The PDK used here is ASAP7 with modified .lib files: the timing, capacitance and power values were changed, while the .lef, .gds and wire RC files are unchanged. All results below are for the modified .lib, and differ from what the original PDK gives.

<file path="src/rtl/dcm_clkgen_prog_ctrl.sv">
// Run-time reprogramming controller for the DCM_CLKGEN.
// It shifts LoadD, LoadM and GO commands out over PROGEN/PROGDATA, then waits
// for PROGDONE together with LOCKED. If they do not arrive in time, it pulses
// the DCM reset. All outputs are registered from the next-state logic, so they
// follow the state register by one clock.
module dcm_clkgen_prog_ctrl #(
  parameter logic [7:0]  M_M1_DEFAULT   = 8'd95,
  parameter logic [7:0]  D_M1_DEFAULT   = 8'd124,
  parameter bit          AUTOLOAD       = 1'b1,
  parameter int unsigned TIMEOUT_CYCLES = 65535,
  parameter int unsigned DCM_RST_CYCLES = 3
) (
  input  logic       clk_i,
  input  logic       rst_n_i,
  input  logic       req_i,
  input  logic [7:0] mult_m1_i,
  input  logic [7:0] div_m1_i,
  output logic       busy_o,
  output logic       done_o,
  output logic       err_o,
  output logic [1:0] err_code_o,
  output logic [7:0] cur_mult_m1_o,
  output logic [7:0] cur_div_m1_o,
  output logic       progen_o,
  output logic       progdata_o,
  input  logic       progdone_i,
  input  logic       locked_i,
  output logic       dcm_rst_o
);

  typedef enum logic [2:0] {
    IDLE, LOAD_D, GAP1, LOAD_M, GAP2, GO, WAIT_DONE, DCM_RST
  } state_t;

  state_t      state, state_n;
  logic [3:0]  bit_cnt, bit_cnt_n;
  logic [31:0] tmr, tmr_n;
  logic [7:0]  lat_m, lat_m_n, lat_d, lat_d_n;
  logic        autoload, autoload_n;

  logic        busy_n, done_n, err_n, progen_n, progdata_n, dcm_rst_n;
  logic [1:0]  err_code_n;
  logic [7:0]  cur_m_n, cur_d_n;
  logic [7:0]  cand_m, cand_d;
  logic [2:0]  idx;

  // State, counters, latched pair and every output register
  always_ff @(posedge clk_i) begin
    if (!rst_n_i) begin
      state         <= IDLE;
      bit_cnt       <= '0;
      tmr           <= '0;
      lat_m         <= M_M1_DEFAULT;
      lat_d         <= D_M1_DEFAULT;
      autoload      <= AUTOLOAD;
      busy_o        <= 1'b0;
      done_o        <= 1'b0;
      err_o         <= 1'b0;
      err_code_o    <= '0;
      cur_mult_m1_o <= M_M1_DEFAULT;
      cur_div_m1_o  <= D_M1_DEFAULT;
      progen_o      <= 1'b0;
      progdata_o    <= 1'b0;
      dcm_rst_o     <= 1'b0;
    end else begin
      state         <= state_n;
      bit_cnt       <= bit_cnt_n;
      tmr           <= tmr_n;
      lat_m         <= lat_m_n;
      lat_d         <= lat_d_n;
      autoload      <= autoload_n;
      busy_o        <= busy_n;
      done_o        <= done_n;
      err_o         <= err_n;
      err_code_o    <= err_code_n;
      cur_mult_m1_o <= cur_m_n;
      cur_div_m1_o  <= cur_d_n;
      progen_o      <= progen_n;
      progdata_o    <= progdata_n;
      dcm_rst_o     <= dcm_rst_n;
    end
  end

  // Next-state and next-output logic
  always_comb begin
    state_n    = state;
    bit_cnt_n  = bit_cnt;
    tmr_n      = tmr;
    lat_m_n    = lat_m;
    lat_d_n    = lat_d;
    autoload_n = autoload;
    busy_n     = busy_o;
    done_n     = 1'b0;
    err_n      = 1'b0;
    err_code_n = err_code_o;
    cur_m_n    = cur_mult_m1_o;
    cur_d_n    = cur_div_m1_o;
    progen_n   = 1'b0;
    progdata_n = 1'b0;
    dcm_rst_n  = 1'b0;
    cand_m     = autoload ? M_M1_DEFAULT : mult_m1_i;
    cand_d     = autoload ? D_M1_DEFAULT : div_m1_i;
    // Payload bits follow the two header bits, LSB first
    idx        = 3'(bit_cnt - 4'd2);

    unique case (state)
      IDLE: begin
        // A pending autoload takes priority over req_i in the same cycle
        if (autoload || req_i) begin
          autoload_n = 1'b0;
          lat_m_n    = cand_m;
          lat_d_n    = cand_d;
          if (cand_m == 8'd0) begin
            err_n      = 1'b1;
            err_code_n = 2'd1;
          end else begin
            busy_n     = 1'b1;
            err_code_n = 2'd0;
            bit_cnt_n  = '0;
            state_n    = LOAD_D;
          end
        end
      end
      LOAD_D: begin
        progen_n   = 1'b1;
        progdata_n = (bit_cnt == 4'd0) ? 1'b1 :
                     (bit_cnt == 4'd1) ? 1'b0 : lat_d[idx];
        if (bit_cnt == 4'd9) begin
          bit_cnt_n = '0;
          state_n   = GAP1;
        end else begin
          bit_cnt_n = bit_cnt + 4'd1;
        end
      end
      GAP1: begin
        if (bit_cnt == 4'd1) begin
          bit_cnt_n = '0;
          state_n   = LOAD_M;
        end else begin
          bit_cnt_n = bit_cnt + 4'd1;
        end
      end
      LOAD_M: begin
        progen_n   = 1'b1;
        progdata_n = (bit_cnt < 4'd2) ? 1'b1 : lat_m[idx];
        if (bit_cnt == 4'd9) begin
          bit_cnt_n = '0;
          state_n   = GAP2;
        end else begin
          bit_cnt_n = bit_cnt + 4'd1;
        end
      end
      GAP2: begin
        if (bit_cnt == 4'd1) begin
          bit_cnt_n = '0;
          state_n   = GO;
        end else begin
          bit_cnt_n = bit_cnt + 4'd1;
        end
      end
      GO: begin
        progen_n = 1'b1;
        tmr_n    = '0;
        state_n  = WAIT_DONE;
      end
      WAIT_DONE: begin
        // Success is tested first, so it wins a tie with the timeout
        if (progdone_i && locked_i) begin
          cur_m_n = lat_m;
          cur_d_n = lat_d;
          done_n  = 1'b1;
          busy_n  = 1'b0;
          state_n = IDLE;
        end else if (tmr == TIMEOUT_CYCLES - 32'd1) begin
          // The reset pulse starts on this edge, so the DCM_RST state counts from 1
          err_n      = 1'b1;
          err_code_n = 2'd2;
          dcm_rst_n  = 1'b1;
          tmr_n      = 32'd1;
          state_n    = DCM_RST;
        end else begin
          tmr_n = tmr + 32'd1;
        end
      end
      DCM_RST: begin
        if (tmr < DCM_RST_CYCLES) begin
          dcm_rst_n = 1'b1;
          tmr_n     = tmr + 32'd1;
        end else begin
          busy_n  = 1'b0;
          state_n = IDLE;
        end
      end
      default: state_n = IDLE;
    endcase
  end

endmodule

</file>
<file path="config.mk">
export PLATFORM = asap7
export DESIGN_NAME = dcm_clkgen_prog_ctrl
export DESIGN_NICKNAME = d
export VERILOG_FILES = /design/src/rtl/dcm_clkgen_prog_ctrl.sv
export SDC_FILE = /design/constraint.sdc
export NUM_CORES = 1
export LEC_CHECK = 0
export BUFFER_PORTS_ARGS = -buffer_cell BUFx2_ASAP7_75t_R
export CAP_MARGIN = 10
export CORE_MARGIN = 0.75
export CORE_UTILIZATION = 57
export CORNER = WC
export CTS_CLUSTER_SIZE = 40
export DETAILED_ROUTE_END_ITERATION = 12
export PLACE_DENSITY = 0.83
export SLEW_MARGIN = 15
export SYNTH_ARGS = -nofsm -noshare
export SYNTH_HDL_FRONTEND = slang
export SYNTH_SLANG_ARGS = --single-unit
export WC_NLDM_LIB_FILES = /design/modified/asap7sc7p5t_AO_RVT_SS_nldm_211120.lib /design/modified/asap7sc7p5t_INVBUF_RVT_SS_nldm_220122.lib /design/modified/asap7sc7p5t_OA_RVT_SS_nldm_211120.lib /design/modified/asap7sc7p5t_SIMPLE_RVT_SS_nldm_211120.lib /design/modified/asap7sc7p5t_SEQ_RVT_SS_nldm_220123.lib
</file>
<file path="constraint.sdc">
# times in ps, capacitances in fF
create_clock -name clk_i -period 490 [get_ports clk_i]
set_input_delay 0 -clock clk_i [delete_from_list [all_inputs] [get_ports clk_i]]
set_output_delay 0 -clock clk_i [all_outputs]
set_load 3 [all_outputs]
</file>
<file path="asap7_excerpts/config.mk">
# From asap7/config.mk (excerpt)
# A value set with ?= is a default, which the design's own settings replace.
export DONT_USE_CELLS          = *x1p*_ASAP7* *xp*_ASAP7*
export DONT_USE_CELLS          += SDF* ICG*
export IO_PLACER_H             ?= M4
export IO_PLACER_V             ?= M5
export PLACE_DENSITY ?= 0.60
export MIN_ROUTING_LAYER       ?= M2
export MIN_CLK_ROUTING_LAYER   ?= M4
export MAX_ROUTING_LAYER       ?= M7
</file>
<file path="asap7_excerpts/tech.lef">
# From asap7/lef/asap7_tech_1x_201209.lef (excerpt)
LAYER M2
  TYPE ROUTING ;
  DIRECTION HORIZONTAL ;
  WIDTH 0.018 ;
  PITCH 0.045 0.036 ;
END M2
LAYER M3
  TYPE ROUTING ;
  DIRECTION VERTICAL ;
  PITCH 0.036 ;
  WIDTH 0.018 ;
END M3
LAYER M4
  TYPE ROUTING ;
  DIRECTION HORIZONTAL ;
  PITCH 0.048 ;
  WIDTH 0.024 ;
END M4
LAYER M5
  TYPE ROUTING ;
  DIRECTION VERTICAL ;
  PITCH 0.048 ;
  WIDTH 0.024 ;
END M5
LAYER M6
  TYPE ROUTING ;
  DIRECTION HORIZONTAL ;
  PITCH 0.064 ;
  WIDTH 0.032 ;
END M6
LAYER M7
  TYPE ROUTING ;
  DIRECTION VERTICAL ;
  PITCH 0.064 ;
  WIDTH 0.032 ;
  TYPE ROUTING ;
  DIRECTION VERTICAL ;
END M7
# From asap7/lef/asap7sc7p5t_28_R_1x_220121a.lef (excerpt)
SITE asap7sc7p5t
  CLASS CORE ;
  SIZE 0.054 BY 0.270 ;
END asap7sc7p5t
</file>
<file path="asap7_excerpts/setRC.tcl">
# From asap7/setRC.tcl (excerpt)
# kohm/um and fF/um, for estimates until the routed wires are extracted.
set_layer_rc -layer M2 -resistance 4.62311E-02 -capacitance 1.84542E-01
set_layer_rc -layer M3 -resistance 3.63251E-02 -capacitance 1.53955E-01
set_layer_rc -layer M4 -resistance 2.03083E-02 -capacitance 1.89434E-01
set_layer_rc -layer M5 -resistance 1.93005E-02 -capacitance 1.71593E-01
set_layer_rc -layer M6 -resistance 1.18619E-02 -capacitance 1.76146E-01
set_layer_rc -layer M7 -resistance 1.25311E-02 -capacitance 1.47030E-01
set_wire_rc -signal -resistance 3.23151E-02 -capacitance 1.73323E-01
set_wire_rc -clock -resistance 5.13971E-02 -capacitance 1.44549E-01
</file>
<file path="asap7_excerpts/modified/cells.lib">
/* Modified .lib (not the original ASAP7 values) */
/* Excerpt of the modified library that the flow read. It holds, for a selection of cell families,
   the type with the most instances after synthesis of run 1. Some cells of the worst setup path
   after synthesis of run 1 are included. Some of that path's arcs have their delay table, with only
   the index points near the path's slews and loads. Where several tables fit an arc's edges, the
   slowest sets its delay; tables that set no delay on this path are left out. Further tables are
   examples, with their first few index points only. Units and nominal conditions, the same in each
   file, are given once. Everything else is left out. */
/* /design/modified/asap7sc7p5t_AO_RVT_SS_nldm_211120.lib (modified) */
library (asap7sc7p5t_AO_RVT_SS_nldm_211120) {
  delay_model : table_lookup;
  capacitive_load_unit (1,ff);
  leakage_power_unit : "1pW";
  time_unit : "1ps";
  voltage_unit : "1V";
  nom_voltage : 0.63;
  lu_table_template (delay_template_7x7_x1) {
    variable_1 : input_net_transition;
    variable_2 : total_output_net_capacitance;
  }
  power_lut_template (power_template_7x7_x1) {
    variable_1 : input_transition_time;
    variable_2 : total_output_net_capacitance;
  }
  cell (AO21x1_ASAP7_75t_R) {
    area : 0.08748;
    leakage_power () {
      value : 781.829;
    }
    pin (Y) {
      direction : output;
      function : "(A1 * A2) + (B)";
      timing () {
        related_pin : "A1";
        timing_sense : positive_unate;
        timing_type : combinational;
        cell_rise (delay_template_7x7_x1) {
          index_1 ("5, 10");
          index_2 ("0.72, 1.44");
          values ( \
            "29.6818, 35.9979", \
            "31.2007, 37.5205" \
          );
        }
      }
      internal_power () {
        related_pin : "B";
        when : "(!A1 * !A2)";
        rise_power (power_template_7x7_x1) {
          index_1 ("5, 10, 20");
          index_2 ("0.72, 1.44");
          values ( \
            "0.0817417, 0.0844232", \
            "0.0793739, 0.0821592", \
            "0.0750205, 0.0774849" \
          );
        }
      }
    }
    pin (A1) {
      direction : input;
      capacitance : 0.658568;
    }
    pin (A2) {
      direction : input;
      capacitance : 0.676163;
    }
    pin (B) {
      direction : input;
      capacitance : 0.6773;
    }
  }
}
/* /design/modified/asap7sc7p5t_INVBUF_RVT_SS_nldm_220122.lib (modified) */
library (asap7sc7p5t_INVBUF_RVT_SS_nldm_211120) {
  lu_table_template (delay_template_7x7_x1) {
    variable_1 : input_net_transition;
    variable_2 : total_output_net_capacitance;
  }
  cell (BUFx2_ASAP7_75t_R) {
    area : 0.0729;
    leakage_power () {
      value : 1338.99;
    }
    pin (Y) {
      direction : output;
      function : "A";
      timing () {
        related_pin : "A";
        timing_sense : positive_unate;
        timing_type : combinational;
        cell_fall (delay_template_7x7_x1) {
          index_1 ("5, 10, 20");
          index_2 ("2.88, 5.76, 11.52, 23.04");
          values ( \
            "32.984, 41.0416, 55.7926, 84.4518", \
            "34.6539, 42.7229, 57.4888, 86.1466", \
            "38.3591, 46.4173, 61.2094, 89.8969" \
          );
        }
      }
    }
    pin (A) {
      direction : input;
      capacitance : 0.521695;
    }
  }
  cell (INVx1_ASAP7_75t_R) {
    area : 0.04374;
    leakage_power () {
      value : 297.006;
    }
    pin (Y) {
      direction : output;
      function : "!A";
      timing () {
        related_pin : "A";
        timing_sense : negative_unate;
        timing_type : combinational;
        cell_rise (delay_template_7x7_x1) {
          index_1 ("5, 10");
          index_2 ("0.72, 1.44");
          values ( \
            "7.15394, 10.5288", \
            "8.42796, 11.8261" \
          );
        }
      }
    }
    pin (A) {
      direction : input;
      capacitance : 0.607704;
    }
  }
}
/* /design/modified/asap7sc7p5t_OA_RVT_SS_nldm_211120.lib (modified) */
library (asap7sc7p5t_OA_RVT_SS_nldm_211120) {
  lu_table_template (delay_template_7x7_x1) {
    variable_1 : input_net_transition;
    variable_2 : total_output_net_capacitance;
  }
  cell (OA211x2_ASAP7_75t_R) {
    area : 0.11664;
    leakage_power () {
      value : 875.441;
    }
    pin (Y) {
      direction : output;
      function : "(A1 * B * C) + (A2 * B * C)";
      timing () {
        related_pin : "A1";
        timing_sense : positive_unate;
        timing_type : combinational;
        cell_rise (delay_template_7x7_x1) {
          index_1 ("5, 10, 20");
          index_2 ("1.44, 2.88");
          values ( \
            "45.779, 53.6737", \
            "47.4579, 55.3332", \
            "51.0411, 58.9393" \
          );
        }
      }
    }
    pin (A1) {
      direction : input;
      capacitance : 0.479669;
    }
    pin (A2) {
      direction : input;
      capacitance : 0.510287;
    }
    pin (B) {
      direction : input;
      capacitance : 0.386839;
    }
    pin (C) {
      direction : input;
      capacitance : 0.397665;
    }
  }
}
/* /design/modified/asap7sc7p5t_SIMPLE_RVT_SS_nldm_211120.lib (modified) */
library (asap7sc7p5t_SIMPLE_RVT_SS_nldm_211120) {
  lu_table_template (delay_template_7x7_x1) {
    variable_1 : input_net_transition;
    variable_2 : total_output_net_capacitance;
  }
  power_lut_template (power_template_7x7_x1) {
    variable_1 : input_transition_time;
    variable_2 : total_output_net_capacitance;
  }
  cell (AND2x2_ASAP7_75t_R) {
    area : 0.08748;
    pin (Y) {
      direction : output;
      function : "(A * B)";
      timing () {
        related_pin : "B";
        timing_sense : positive_unate;
        timing_type : combinational;
        cell_rise (delay_template_7x7_x1) {
          index_1 ("5, 10, 20, 40");
          index_2 ("1.44, 2.88");
          values ( \
            "23.7975, 28.6292", \
            "25.1959, 30.0257", \
            "27.933, 32.7496", \
            "33.2813, 38.0782" \
          );
        }
      }
    }
    pin (A) {
      direction : input;
      capacitance : 0.469871;
    }
    pin (B) {
      direction : input;
      capacitance : 0.514907;
    }
  }
  cell (AND3x1_ASAP7_75t_R) {
    area : 0.08748;
    leakage_power () {
      value : 678.51;
    }
    pin (Y) {
      direction : output;
      function : "(A * B * C)";
    }
    pin (A) {
      direction : input;
      capacitance : 0.576101;
    }
    pin (B) {
      direction : input;
      capacitance : 0.53669;
    }
    pin (C) {
      direction : input;
      capacitance : 0.53586;
    }
  }
  cell (NAND2x1_ASAP7_75t_R) {
    area : 0.08748;
    leakage_power () {
      value : 469.154;
    }
    pin (Y) {
      direction : output;
      function : "(!A) + (!B)";
      timing () {
        related_pin : "A";
        timing_sense : negative_unate;
        timing_type : combinational;
        cell_rise (delay_template_7x7_x1) {
          index_1 ("5, 10");
          index_2 ("0.72, 1.44, 2.88");
          values ( \
            "12.077, 15.9064, 23.4039", \
            "13.4035, 17.2658, 24.7945" \
          );
        }
      }
      internal_power () {
        related_pin : "B";
        rise_power (power_template_7x7_x1) {
          index_1 ("5, 10");
          index_2 ("0.72, 1.44");
          values ( \
            "0.235348, 0.242709", \
            "0.225682, 0.234899" \
          );
        }
      }
    }
    pin (A) {
      direction : input;
      capacitance : 0.952646;
    }
    pin (B) {
      direction : input;
      capacitance : 0.952177;
    }
  }
  cell (NOR2x1_ASAP7_75t_R) {
    area : 0.08748;
    leakage_power () {
      value : 865.619;
    }
    pin (Y) {
      direction : output;
      function : "(!A * !B)";
      timing () {
        related_pin : "A";
        timing_sense : negative_unate;
        timing_type : combinational;
        cell_rise (delay_template_7x7_x1) {
          index_1 ("5, 10");
          index_2 ("0.72, 1.44, 2.88");
          values ( \
            "15.7575, 21.0121, 31.4067", \
            "17.6018, 22.8954, 33.3326" \
          );
        }
      }
    }
    pin (A) {
      direction : input;
      capacitance : 1.24107;
    }
    pin (B) {
      direction : input;
      capacitance : 1.26146;
    }
  }
  cell (OR3x1_ASAP7_75t_R) {
    area : 0.08748;
    leakage_power () {
      value : 540.783;
    }
    pin (Y) {
      direction : output;
      function : "(A) + (B) + (C)";
      timing () {
        related_pin : "C";
        timing_sense : positive_unate;
        timing_type : combinational;
        cell_fall (delay_template_7x7_x1) {
          index_1 ("20, 40, 80");
          index_2 ("2.88, 5.76, 11.52");
          values ( \
            "41.979, 52.6608, 72.4183", \
            "44.4867, 55.1948, 74.9326", \
            "48.8577, 59.6691, 79.4673" \
          );
        }
      }
    }
    pin (A) {
      direction : input;
      capacitance : 0.549179;
    }
    pin (B) {
      direction : input;
      capacitance : 0.510903;
    }
    pin (C) {
      direction : input;
      capacitance : 0.511424;
    }
  }
  cell (XOR2x2_ASAP7_75t_R) {
    area : 0.16038;
    leakage_power () {
      value : 2501.56;
    }
    pin (Y) {
      direction : output;
      function : "(A * !B) + (!A * B)";
      timing () {
        related_pin : "B";
        timing_sense : negative_unate;
        timing_type : combinational;
        when : "A";
        cell_rise (delay_template_7x7_x1) {
          index_1 ("10, 20, 40");
          index_2 ("1.44, 2.88");
          values ( \
            "44.288, 49.6085", \
            "47.4296, 52.7546", \
            "53.3406, 58.6509" \
          );
        }
      }
    }
    pin (A) {
      direction : input;
      capacitance : 1.14379;
    }
    pin (B) {
      direction : input;
      capacitance : 1.21656;
    }
  }
}
/* /design/modified/asap7sc7p5t_SEQ_RVT_SS_nldm_220123.lib (modified) */
library (asap7sc7p5t_SEQ_RVT_SS_nldm_220123) {
  lu_table_template (delay_template_7x7) {
    variable_1 : input_net_transition;
    variable_2 : total_output_net_capacitance;
  }
  power_lut_template (passive_power_template_7x1) {
    variable_1 : input_transition_time;
  }
  cell (DFFHQNx1_ASAP7_75t_R) {
    area : 0.2916;
    leakage_power () {
      value : 1920.43;
    }
    pin (QN) {
      direction : output;
      function : "IQN";
      timing () {
        related_pin : "CLK";
        timing_sense : non_unate;
        timing_type : rising_edge;
        cell_fall (delay_template_7x7) {
          index_1 ("5, 10");
          index_2 ("2.88, 5.76, 11.52");
          values ( \
            "74.0701, 89.6826, 115.266", \
            "75.5639, 91.1807, 116.76" \
          );
        }
      }
    }
    pin (CLK) {
      direction : input;
      capacitance : 0.562764;
      internal_power () {
        when : "(!D * !QN)";
        fall_power (passive_power_template_7x1) {
          index_1 ("5, 10");
          values ( \
            "0.699518, 0.696258" \
          );
        }
      }
    }
    pin (D) {
      direction : input;
      capacitance : 0.661155;
    }
    ff (IQN,IQNN) {
      clocked_on : "CLK";
      next_state : "!D";
    }
  }
}
</file>
(results with the modified .lib)
# Word level (Yosys, flattened, before mapping)
# Index checks and enable logic that the tools add are counted.
# Widths: inputs -> output; s select.
[totals]
reg_bits = 80
latch_bits = 0
ramBits = 0
rom_bits = 0
output_inout_bits = 24
elab_cells = 111
memories = 0
[classes]
n_addsub = 3
mul = 0
div = 0
order_cmp = 3
n_eq_ne = 22
n_shift = 0
mux = 48
n_bitwise = 0
reduce_logical = 20
[op_table]
columns = ["operator", "count"]
rows = [
  ["$mux 32", 3],
  ["$pmux 32 s3", 1],
  ["$add 32x1->32 const B", 1],
  ["$eq 32x16->1 const B", 1],
  ["$lt 32x2->1 const B", 1],
  ["$mux 3", 9],
  ["$pmux 3 s8", 1],
  ["$ne 2x2->1 const B", 11],
  ["$mux 1", 17],
  ["$mux 4", 4],
  ["$mux 8", 2],
  ["$eq 3x3->1 const B", 4],
  ["$pmux 4 s3", 1],
  ["$reduce_bool 3->1", 3],
  ["$logic_not 8->1", 1],
  ["$reduce_and 8->1", 1],
  ["$bmux 1 s3", 2],
  ["$eq 3x2->1 const B", 2],
  ["$mux 2", 3],
  ["$pmux 1 s2", 3],
  ["$reduce_and 2->1", 3],
  ["$reduce_and 3->1", 2],
  ["$reduce_and 5->1", 1],
  ["$add 4x1->4 const B", 1],
  ["other kinds (17)", 18],
]

# Logic depth before layout (Yosys ltp)
# Gate-level depths: netlist of run 1.
[depth]
word_depth = 6
depth_mapped = 9
mapped_depth_nobuf = 6

# Least setup slack after synthesis of run 1
# No wires, ideal clock.
[synth_path]
kind = "register to register"
startpoint = "register tmr[2]"
endpoint = "register tmr[17]"
t_arrival_ps = 404.0
required_time_ps = 467.2
setup_slack_ps = 63.2
stages_incl_launch_ff = 8
period_less_slack_ps = 426.8
cell_sequence = "DFFHQNx1 -> OR4x1 -> BUFx2 -> OR4x1 -> OR3x1 -> OR4x1 -> XOR2x2 -> AND2x2"
[synth_between]
elab_chain_len = 4
elab_cells_between_ends = 9
classes_between = "1 x add/sub; 1 x order compare; 2 x eq/ne; 4 x mux; 1 x reduce/logical"
[synth_lines]
columns = ["item", "line", "rtl"]
rows = [
  ["from (decl)", "37", "logic [31:0] tmr, tmr_n;"],
  ["from (signal assigned)", "68", "tmr <= tmr_n;"],
  ["$add 32x1->32 / $eq 32x16->1 (equally long branches)", "182, 188, 174", ""],
  ["$mux 32", "174", "end else if (tmr == TIMEOUT_CYCLES - 32'd1) begin"],
  ["$mux 32", "168", "if (progdone_i && locked_i) begin"],
  ["$pmux 32 s3", "106", "unique case (state)"],
]
# Several ways; a longest one is shown, not always the timed one. The select of a mux whose other input is x is not followed.
# A chain may end at the register's enable or synchronous reset.

# Worst setup path after layout of run 1
[layout_path]
startpoint = "register tmr[23]"
endpoint = "register tmr[19]"
[layout_between]
elab_chain_len = 4
elab_cells_between_ends = 7
classes_between = "1 x order compare; 2 x eq/ne; 3 x mux; 1 x reduce/logical"
[layout_lines]
columns = ["item"]
rows = [
  ["branches (longest 4 deep; another with $lt 32x2->1)"],
]
# Several ways; the timed one is not identified. The select of a mux whose other input is x is not followed.

# Use of the excerpt's cells after synthesis of run 1
[synth_cells_by_type]
columns = ["cell_type", "count", "area_um2"]
rows = [
  ["DFFHQNx1", 80, 23.328],
  ["NAND2x1", 66, 5.774],
  ["INVx1", 56, 2.449],
  ["AO21x1", 43, 3.762],
  ["OR3x1", 39, 3.412],
  ["AND3x1", 31, 2.712],
  ["OA211x2", 22, 2.566],
  ["AND2x2", 20, 1.750],
  ["BUFx2", 20, 1.458],
  ["NOR2x1", 9, 0.787],
  ["XOR2x2", 4, 0.642],
  ["other types (23)", 111, 12.670],
  ["total", 501, 61.309],
]

# Worst setup path after synthesis of run 1, arc by arc
# No wires, ideal clock.
[synth_path_start]
kind = "register to register"
launch_clock_arrival_ps = 0.0
[synth_arcs]
columns = ["cell_type", "arc", "edges", "in_slew_ps", "output_load_fF", "cell_delay_ps", "t_out_ps"]
rows = [
  ["DFFHQNx1", "CLK->QN", "rise->fall", 0.0, 4.11, 79.2, 79.2],
  ["OR4x1", "C->Y", "fall->fall", 54.4, 0.52, 43.3, 122.5],
  ["BUFx2", "A->Y", "fall->fall", 14.3, 6.01, 45.0, 167.5],
  ["OR4x1", "D->Y", "fall->fall", 37.4, 4.19, 59.7, 227.1],
  ["OR3x1", "C->Y", "fall->fall", 39.2, 2.98, 44.8, 271.9],
  ["OR4x1", "D->Y", "fall->fall", 28.2, 4.27, 59.0, 330.9],
  ["XOR2x2", "B->Y", "fall->rise", 39.8, 0.51, 49.9, 380.7],
  ["AND2x2", "B->Y", "rise->rise", 12.6, 0.66, 23.3, 404.0],
]
[synth_capture]
t_arrival_ps = 404.0
required_time_ps = 467.2
setup_slack_ps = 63.2

(results with the modified .lib)
==> results of run 1 <==
==> cells by family (layout without fill, tap and decap cells) <==
group | count (synthesis) | in the layout
AND/OR/NAND/NOR | 223 | 223
AO/OA/AOI/OAI | 106 | 106
buffers and inverters | 85 | 187
flip-flops | 80 | 80
XOR/XNOR | 7 | 7
==> power by group through the flow <==
stage	Combinational (W)	Sequential (W)	Clock, W
detailed placement	0.000161	0.000294	0
finish	0.000174	0.000284	0.000104
floorplan	0.000151	0.000286	0
global route	0.000181	0.000285	0.000109
global placement	0.000159	0.000293	0
CTS	0.000171	0.000284	0.000104
==> area by class of cell <==
| cell class | instances | area (µm²) |
|---|---|---|
| clock buffers | 11 | 0.9477 |
| clock inverters | 5 | 0.7436 |
| repair buffers | 114 | 8.413 |
| well taps | 76 | 2.216 |
| inverters | 57 | 2.508 |
| fillers | 510 | 34.51 |
| multi-input cells | 336 | 33.15 |
| flip-flops and latches | 80 | 23.33 |
==> per-layer routing <==
layer  track usage (%)  share of wire [%]  up-vias
M1                   -                  -     1910
M2               26.95                 39     2499
M3               21.72                 48      325
M4               2.501                9.3       49
M5               2.835                3.2        0
M6                   0                  0        0
M7                   0                  0        -
==> worst max-delay path, cell delays in order (launching register included) <==
cell and delay (ps):
DFFHQNx1 97, AND4x1 50, AND4x1 53, AND5x2 62, OA21x2 55, NOR2x2 52
OA211x2 99
==> timing repair <==
item | 4_1_cts | 5_1_grt
endpoints found under the setup margin | 0 | 1
hold buffers | 47 | 2
endpoints found under the hold margin | 32 | 2
setup buffers | 0 | 1
==> how the worst max path moves through the flow <==
stage,start,endpoint,slack (ps),cells past startpoint
finish,tmr[23]$_SDFFE_PN0P_,tmr[19]$_SDFFE_PN0P_,13,6
global placement,tmr[22]$_SDFFE_PN0P_,tmr[23]$_SDFFE_PN0P_,37,6
floorplan,tmr[2]$_SDFFE_PN0P_,tmr[17]$_SDFFE_PN0P_,63,7
global route,tmr[23]$_SDFFE_PN0P_,tmr[19]$_SDFFE_PN0P_,1,6
CTS,tmr[24]$_SDFFE_PN0P_,tmr[19]$_SDFFE_PN0P_,17,6
detailed placement,tmr[24]$_SDFFE_PN0P_,tmr[23]$_SDFFE_PN0P_,31,6
==> cells in the mapped netlist <==
master	n
DFFHQNx1	80
NAND2x1	66
INVx1	56
AO21x1	43
OR3x1	39
AND3x1	31
OA211x2	22
AND2x2	20
BUFx2	20
OR4x1	20
AND4x1	18
OAI21x1	17
OR2x2	12
OA21x2	11
NOR2x1	9
AOI21x1	5
BUFx3	4
XOR2x2	4
NOR3x1	3
XNOR2x2	3
AO32x1	2
AOI211x1	2
BUFx4f	2
BUFx6f	2
AND2x4	1
AND4x2	1
AND5x1	1
AND5x2	1
AO211x2	1
AO31x2	1
INVx2	1
NOR2x2	1
OA22x2	1
OAI22x1	1
==> flip-flops by register name (all words and copies together), names as in the netlist <==
register       count
bit_cnt            4
progdata_o         1
cur_mult_m1_o      8
lat_m              8
done_o             1
busy_o             1
err_code_o         2
dcm_rst_o          1
lat_d              8
cur_div_m1_o       8
autoload           1
err_o              1
tmr               32
state              3
progen_o           1
==> through the flow <==
step / setup slack [ps] / total power [W] / std cells / hold slack (ps) / cell area (µm²)
floorplan: 63.18 / 0.0004371 / 501 / 33.01 / 61.31
global placement: 37.13 / 0.0004526 / 613 / 69.73 / 65.97
detailed placement: 30.83 / 0.0004541 / 613 / 70.11 / 65.97
CTS: 17.35 / 0.0005584 / 676 / 0.7098 / 71.09
global route: 0.9646 / 0.0005757 / 679 / 2.128 / 71.31
finish: 13.25 / 0.0005616 / 679 / 7.582 / 71.31
==> results.py, run 1 <==
metrics = {
    "worst_setup_path": {
        "r2r-start": "tmr[23]$_SDFFE_PN0P_",
        "reg2reg_depth": 6,
        "cp-end-kind": "flip-flop",
        "path_max_fanout": 19,
        "reg2reg_slack_ps": 13,
        "arrival_ps": 584,
        "r2r-end": "tmr[19]$_SDFFE_PN0P_",
        "crit_path_start_kind": "flip-flop",
        "critPathRequiredTime_ps": 597,
        "crit_type": "flip-flop to flip-flop",
    },
    "routing": {
        "drt-total-wl_um": 1230,
        "drt-m2-wl_um": 480,
        "drt_first_iter_violations": 137,
        "wl_m3_um": 593,
        "routedWlPerCell_um": 1.811,
        "vias_per_cell": 7.044,
        "routed-wl-m4_um": 115,
        "drc_errors": 0,
        "ant_nets": 0,
        "first_pass_iters": 4,
        "vias": 4783,
    },
    "floorplan": {
        "start_util_pct": 57.94,
        "die_w_um": 11.87,
        "die_area_um2": 140.9,
        "core_area_um2": 105.8,
        "die_h_um": 11.87,
        "rows": 38,
        "io_pins": 45,
    },
    "sta": {
        "max_freq_mhz": 2098,
        "min_period_ps": 476.7,
        "relSlewSlack_pct": 40.38,
        "rsz0062_at_grt": "false",
        "period_share_pct": 97.30,
        "hold_viol_final": 0,
        "setup_tns_ps": 0,
        "finalSetupViolations": 0,
        "slew_viol_final": 0,
        "finClkSkew_ps": 12.45,
        "tightestPinTransition_ps": 190.8,
    },
    "global_route": {
        "grt_max_degree": 22,
        "grt_pass1_wl_um": 2011,
        "grt_pass1_vias": 4388,
        "grt_overflow_total": 0,
        "track_usage_pct": 11.06,
    },
    "clocking": {
        "htreeDepth": 3,
        "clock_latency_ps": 112,
        "cts_resized": 0,
        "ctsLongestPathBuffers": 2,
        "cts-root-buf": "BUFx2",
        "cts_tree": "done",
        "path_clk_slew_ps": 80,
        "cts_buffers": 9,
        "numClockSinks": 80,
    },
    "synth": {
        "syn_inst": 501,
        "yosysUniqueCellTypes": 34,
        "syn_avg_cell_area_um2": 0.1224,
        "ys_seq_area_share_pct": 38.05,
        "ys_seq_elements": 80,
        "syn_area_um2": 61.31,
        "synthTopCellsByArea": "DFFHQNx1 (38%), NAND2x1 (9.4%), AO21x1 (6.1%)",
        "synth_simple_gate_area_share_pct": 33.70,
        "synth_fa_ha_area_share_pct": 0,
        "synth_top_area_share_pct": 38.05,
        "yosysWarnings": 1,
        "synth_nets": 522,
        "synth_compound_area_share_pct": 18.53,
        "synth_comb_area_leader": "simple AND/OR/NAND/NOR gates",
        "yosys.area.top_type": "DFFHQNx1",
        "synth_xor_area_share_pct": 1.831,
    },
    "power": {
        "clockPowerShare_pct": 18.5,
        "comb_power_share_pct": 31.0,
        "sw_frac_of_total_pct": 31.58,
        "p_int_w": 0.0003838,
        "power.leakage_nw": 495.3,
        "p_per_area_nw_per_um2": 7875,
        "seqPwrFrac_pct": 50.5,
        "p_sw_w": 0.0001774,
        "irDropWorstVdd_v": 0.002746,
    },
    "finish": {
        "finalNetCount": 619,
        "mostFrequentLayoutCells": "BUFx2 (120), DFFHQNx1 (80), NAND2x1 (66), INVx1 (56), AO21x1 (42)",
        "n_antenna_cell": 0,
        "postLayoutCoreUtil_pct": 67.39,
        "area_growth_pct": 16.31,
        "final_common_cell": "BUFx2",
        "drive_above_1_share_pct": 34.99,
    },
    "status": {
        "outcome": "completed",
    },
    "hold_path": {
        "hp-class": "primary input to flip-flop",
        "hold_start": "req_i",
        "whs_path_depth": 7,
        "hold_path_end": "state[2]$_SDFFE_PN0P_",
    },
    "placement": {
        "place_congestion": 0.5419,
        "dp_hpwl_um": 850.7,
        "numPortBuffers": 44,
    },
    "job": {
        "maxCapViolations": 0,
    },
}
(Power assumes the default switching activity.)
==> run 2: changes to the inputs <==
Settings changed: CORE_MARGIN 0.75 to 2.
(results with the modified .lib)
==> run 2 against run 1 <==
  * Wire length grew 4.5%
  * Sequential cell count unchanged
  * Hold slack better by 1.8 ps
  * Sequential power is essentially flat
  * Maximum frequency increased by 0.62%
  * Clock skew fell by 0.21 ps
  * Total power is 2.1% higher
  * Global-route usage down 3.5 points
  * Setup slack improved by 2.9 ps
==> results.py, run 2 (synthesis gave the netlist of run 1 again) <==
metrics = {
    "floorplan": {
        "start_util_pct": 59.50,
        "rows": 37,
        "die_w_um": 14.37,
        "io_pins": 45,
        "die_area_um2": 206.5,
        "die_h_um": 14.37,
        "core_area_um2": 103.0,
    },
    "sta": {
        "finClkSkew_ps": 12.24,
        "finalSetupViolations": 0,
        "min_period_ps": 473.8,
        "rsz0062_at_grt": "false",
        "setup_tns_ps": 0,
        "period_share_pct": 96.69,
        "relSlewSlack_pct": 39.70,
        "max_freq_mhz": 2111,
        "slew_viol_final": 0,
        "hold_viol_final": 0,
        "tightestPinTransition_ps": 193.0,
    },
    "worst_setup_path": {
        "crit_path_start_kind": "flip-flop",
        "crit_type": "flip-flop to flip-flop",
        "arrival_ps": 581,
        "worstPathCellList": "AND4x1 > AND4x1 > AND5x2 > OA21x2 > NOR2x2 > OA211x2",
        "crit_slowest_cell": "OA211x2",
        "path_max_fanout": 18,
        "r2r-end": "tmr[23]$_SDFFE_PN0P_",
        "cpPeakStageDelay_ps": 98,
        "reg2reg_slack_ps": 16,
        "cp-end-kind": "flip-flop",
        "r2r-start": "tmr[30]$_SDFFE_PN0P_",
        "critPathRequiredTime_ps": 597,
        "reg2reg_depth": 6,
        "crit_top_cell": "AND4x1",
    },
    "power": {
        "p_per_area_nw_per_um2": 8037,
        "power.leakage_nw": 499.6,
        "irDropWorstVdd_v": 0.003450,
    },
    "clocking": {
        "ctsLongestPathBuffers": 2,
        "clock_latency_ps": 112,
        "cts_tree": "done",
        "cts-root-buf": "BUFx2",
        "cts_resized": 0,
        "numClockSinks": 80,
        "cts_hold_buffers": 50,
        "htreeDepth": 3,
        "cts_buffers": 9,
        "cts_setup_buffers": 0,
        "path_clk_slew_ps": 80,
    },
    "finish": {
        "mostFrequentLayoutCells": "BUFx2 (123), DFFHQNx1 (80), NAND2x1 (66), INVx1 (56), AO21x1 (42)",
        "seq_area_um2": 23.33,
        "num-fill-cells": 522,
        "regMostFlops": "tmr",
        "finalNetCount": 620,
        "postLayoutCoreUtil_pct": 69.24,
        "n_antenna_cell": 0,
        "drive_above_1_share_pct": 35.10,
        "largest_reg_flops": 32,
        "design_area_um2": 71.34,
        "multiInputGateArea_um2": 33.15,
        "final_common_cell": "BUFx2",
        "area_growth_pct": 16.36,
    },
    "routing": {
        "wl_m3_um": 594,
        "ant_nets": 0,
        "vias_per_cell": 7.063,
        "routedWlPerCell_um": 1.895,
        "first_pass_iters": 4,
        "drc_errors": 0,
        "drt_first_iter_violations": 177,
        "vias": 4789,
        "drt-total-wl_um": 1285,
        "drt-m2-wl_um": 489,
        "routed-wl-m4_um": 135,
    },
    "hold_path": {
        "hp-class": "primary input to flip-flop",
        "hold_start": "req_i",
        "whs_path_depth": 7,
        "hold_path_end": "bit_cnt[3]$_SDFFE_PN0P_",
    },
    "global_route": {
        "m2_usage_pct": 17.88,
        "grt_overflow_total": 0,
        "busiest_layer": "M2",
        "use_m4_pct": 1.847,
        "grt_pass1_wl_um": 2088,
        "use_m3_pct": 13.92,
        "grt_pass1_vias": 4322,
        "track_usage_pct": 7.542,
        "grt_max_degree": 25,
    },
    "placement": {
        "dp_hpwl_um": 904,
        "place_congestion": 0.6222,
        "placedInstanceArea_um2": 65.81,
        "numPortBuffers": 44,
    },
    "status": {
        "outcome": "completed",
    },
    "job": {
        "maxCapViolations": 0,
    },
}
## run 2: metal layers
metal / part of all wire [%] / up-vias
M1: - / 1912
M2: 38 / 2491
M3: 46 / 335
M4: 11 / 51
M5: 5.1 / 0
M6: 0 / 0
M7: 0 / -
## run 2: worst max-delay path: cells and delay by family, from the launching register on
kind / cells / cell delay [ps]
AOI/OAI and AO/OA: 2 / 153
DFF: 1 / 97
and+or+nand+nor: 4 / 215
## run 2: worst max path at each step
stage	from	end	cells past startpoint
floorplan	tmr[2]$_SDFFE_PN0P_	tmr[17]$_SDFFE_PN0P_	7
global placement	tmr[30]$_SDFFE_PN0P_	tmr[23]$_SDFFE_PN0P_	6
detailed placement	tmr[30]$_SDFFE_PN0P_	tmr[23]$_SDFFE_PN0P_	6
CTS	tmr[30]$_SDFFE_PN0P_	tmr[23]$_SDFFE_PN0P_	6
global route	tmr[30]$_SDFFE_PN0P_	tmr[23]$_SDFFE_PN0P_	6
finish	tmr[30]$_SDFFE_PN0P_	tmr[23]$_SDFFE_PN0P_	6
## run 2: layout make-up
type | count | area share, %
repair buffers | 115 | 11.85
well taps | 74 | 3.025
clock buffers | 11 | 1.676
inverters | 57 | 3.515
multi-input cells | 336 | 46.47
clock inverters | 5 | 0.7562
flip-flops and latches | 80 | 32.70
## run 2: power by group
part / internal [W] / total, W / switching [W]
Combinational: 0.0000779 / 0.000172 / 0.0000937
Clock: 0.0000491 / 0.000117 / 0.0000675
Sequential: 0.000269 / 0.000285 / 0.0000160
## run 2: per-stage QoR
step / power [W] / cells / hold slack (ps) / setup WS (ps)
after floorplan: 0.0004371 / 501 / 33.01 / 63.18
after global placement: 0.0004509 / 610 / 69.72 / 42.40
after detailed placement: 0.0004522 / 610 / 70.90 / 32.10
after CTS: 0.0005711 / 676 / 0.1821 / 18.41
after global routing: 0.0005881 / 678 / 1.874 / 0.1495
final: 0.0005734 / 678 / 9.388 / 16.20
==> run 3: changes to the inputs <==
Clock period 490 ps to 505 ps, I/O delays scaled along.
(results with the modified .lib)
==> run 3 against run 2 <==
  * Setup slack got worse by 0.37 ps
  * Total power decreased by 1.9%
  * Cell count grew 1.6%
  * Global-route usage increased by 0.19 points
  * Cell area is 1.7% higher
  * Sequential power shrank 4%
  * Largest cell class unchanged
  * Largest power group unchanged
  * Highest routed layer unchanged
==> results.py, run 3 (synthesis gave the netlist of run 1 again) <==
metrics = {
    "sta": {
        "min_period_ps": 489.2,
        "finalSetupViolations": 0,
        "period_share_pct": 96.87,
        "max_freq_mhz": 2044,
        "setup_tns_ps": 0,
        "slew_viol_final": 0,
        "setup_slack_ps": 15.82,
        "rsz0062_at_grt": "false",
        "finClkSkew_ps": 13.55,
        "relSlewSlack_pct": 39.47,
        "hold_viol_final": 0,
        "tightestPinTransition_ps": 193.7,
        "fin_hold_ws_ps": 6.929,
    },
    "power": {
        "p_per_area_nw_per_um2": 7749,
        "total_power_w": 0.0005622,
        "power.leakage_nw": 513.1,
        "irDropWorstVdd_v": 0.002810,
    },
    "placement": {
        "numPortBuffers": 44,
        "place_congestion": 0.6032,
        "pre_cts_ws_ps": 21.29,
        "dp_hpwl_um": 888.5,
    },
    "worst_setup_path": {
        "worstPathCellList": "AND4x1 > AND4x1 > AND5x2 > OA21x2 > NOR2x2 > OA211x2",
        "crit_start": "tmr[24]$_SDFFE_PN0P_",
        "cpLargestDelayFamily": "simple AND/OR/NAND/NOR gates",
        "critPathRequiredTime_ps": 614,
        "crit_type": "flip-flop to flip-flop",
        "arrival_ps": 598,
        "critPathBufInv": 0,
        "crit_path_start_kind": "flip-flop",
        "cp-end-kind": "flip-flop",
        "r2r-start": "tmr[24]$_SDFFE_PN0P_",
        "path_max_fanout": 22,
        "crit_top_cell": "AND4x1",
        "crit_slowest_cell": "OA211x2",
        "reg2reg_slack_ps": 16,
        "cpPeakStageDelay_ps": 109,
    },
    "global_route": {
        "grt_max_degree": 30,
        "grt_overflow_total": 0,
        "grt_pass1_wl_um": 2162,
        "track_usage_pct": 7.731,
        "grt_pass1_vias": 4487,
    },
    "clocking": {
        "cts-root-buf": "BUFx2",
        "ctsLongestPathBuffers": 2,
        "cts_buffers": 9,
        "cts_tree": "done",
        "path_clk_slew_ps": 83,
        "htreeDepth": 3,
        "clock_latency_ps": 114,
        "cts_resized": 0,
        "numClockSinks": 80,
    },
    "routing": {
        "first_pass_iters": 4,
        "drt_first_iter_violations": 123,
        "drc_errors": 0,
        "routedWlPerCell_um": 1.929,
        "drt-total-wl_um": 1329,
        "ant_nets": 0,
        "vias_per_cell": 7.224,
        "vias": 4977,
    },
    "hold_path": {
        "hold_start": "req_i",
        "hp-class": "primary input to flip-flop",
    },
    "floorplan": {
        "rows": 37,
        "die_area_um2": 206.5,
        "die_h_um": 14.37,
        "core_area_um2": 103.0,
        "start_util_pct": 59.50,
        "die_w_um": 14.37,
        "io_pins": 45,
    },
    "finish": {
        "final_common_cell": "BUFx2",
        "n_antenna_cell": 0,
        "area_growth_pct": 18.34,
        "finalNetCount": 631,
        "largest_reg_flops": 32,
        "drive_above_1_share_pct": 36.26,
        "mostFrequentLayoutCells": "BUFx2 (134), DFFHQNx1 (80), NAND2x1 (66), INVx1 (56), AO21x1 (42)",
        "num-fill-cells": 525,
        "postLayoutCoreUtil_pct": 70.41,
        "regMostFlops": "tmr",
    },
    "job": {
        "maxCapViolations": 0,
    },
    "status": {
        "outcome": "completed",
    },
}
run 3: tightest hold or removal path: cells and delay by family:
family          cells  cell delay, ps
simple gates        4              81
buf+inv             2              34
compound gates      1              32
run 3: area by class of cell:
type	instances	area, µm²	share of cell area, %
multi-input combinational	336	33.15	45.70
sequential	80	23.33	32.15
timing repair buffer	126	9.229	12.72
inverter	57	2.508	3.457
tap	74	2.158	2.974
clock buffer	10	1.094	1.507
clock inverter	6	1.079	1.487
run 3: timing repair:
action | in CTS | in global routing
hold buffers | 63 | 0
hold endpoints to repair | 41 | 0
setup buffers | 0 | 3
setup endpoints to repair | 0 | 14
run 3: path summary, 6_finish.rpt:
| kind | endpoint | cells after the start |
|---|---|---|
| max | tmr[25]$_SDFFE_PN0P_ | 6 |
| min | state[1]$_SDFFE_PN0P_ | 7 |
| min reg2reg | tmr[11]$_SDFFE_PN0P_ | 2 |
| max reg2reg | tmr[25]$_SDFFE_PN0P_ | 6 |
run 3: per-layer routing:
metal  GRT usage [%]  routed length [µm]  vias to the layer above
M6                 0                   0                        0
M2             17.49                 498                     2606
M4             2.243                 143                       56
M1                 -                   -                     1934
M3             15.33                 635                      381
M5             2.525                  51                        0
M7                 0                   0                        -
run 3: per-stage QoR:
stage	cells	instance area, µm²
5_1_grt	689	72.55
6_report	689	72.55
2_1_floorplan	501	61.31
3_5_place_dp	607	65.57
3_3_place_gp	607	65.57
4_1_cts	686	72.33
run 3: where the power goes:
part | leakage [nW] | switching, W | internal [W] | total [W]
Clock | 17.9 | 0.0000681 | 0.0000469 | 0.000115
Sequential | 135 | 0.0000142 | 0.000261 | 0.000275
Combinational | 360 | 0.0000939 | 0.0000776 | 0.000172
Total | 513 | 0.000176 | 0.000385 | 0.000562
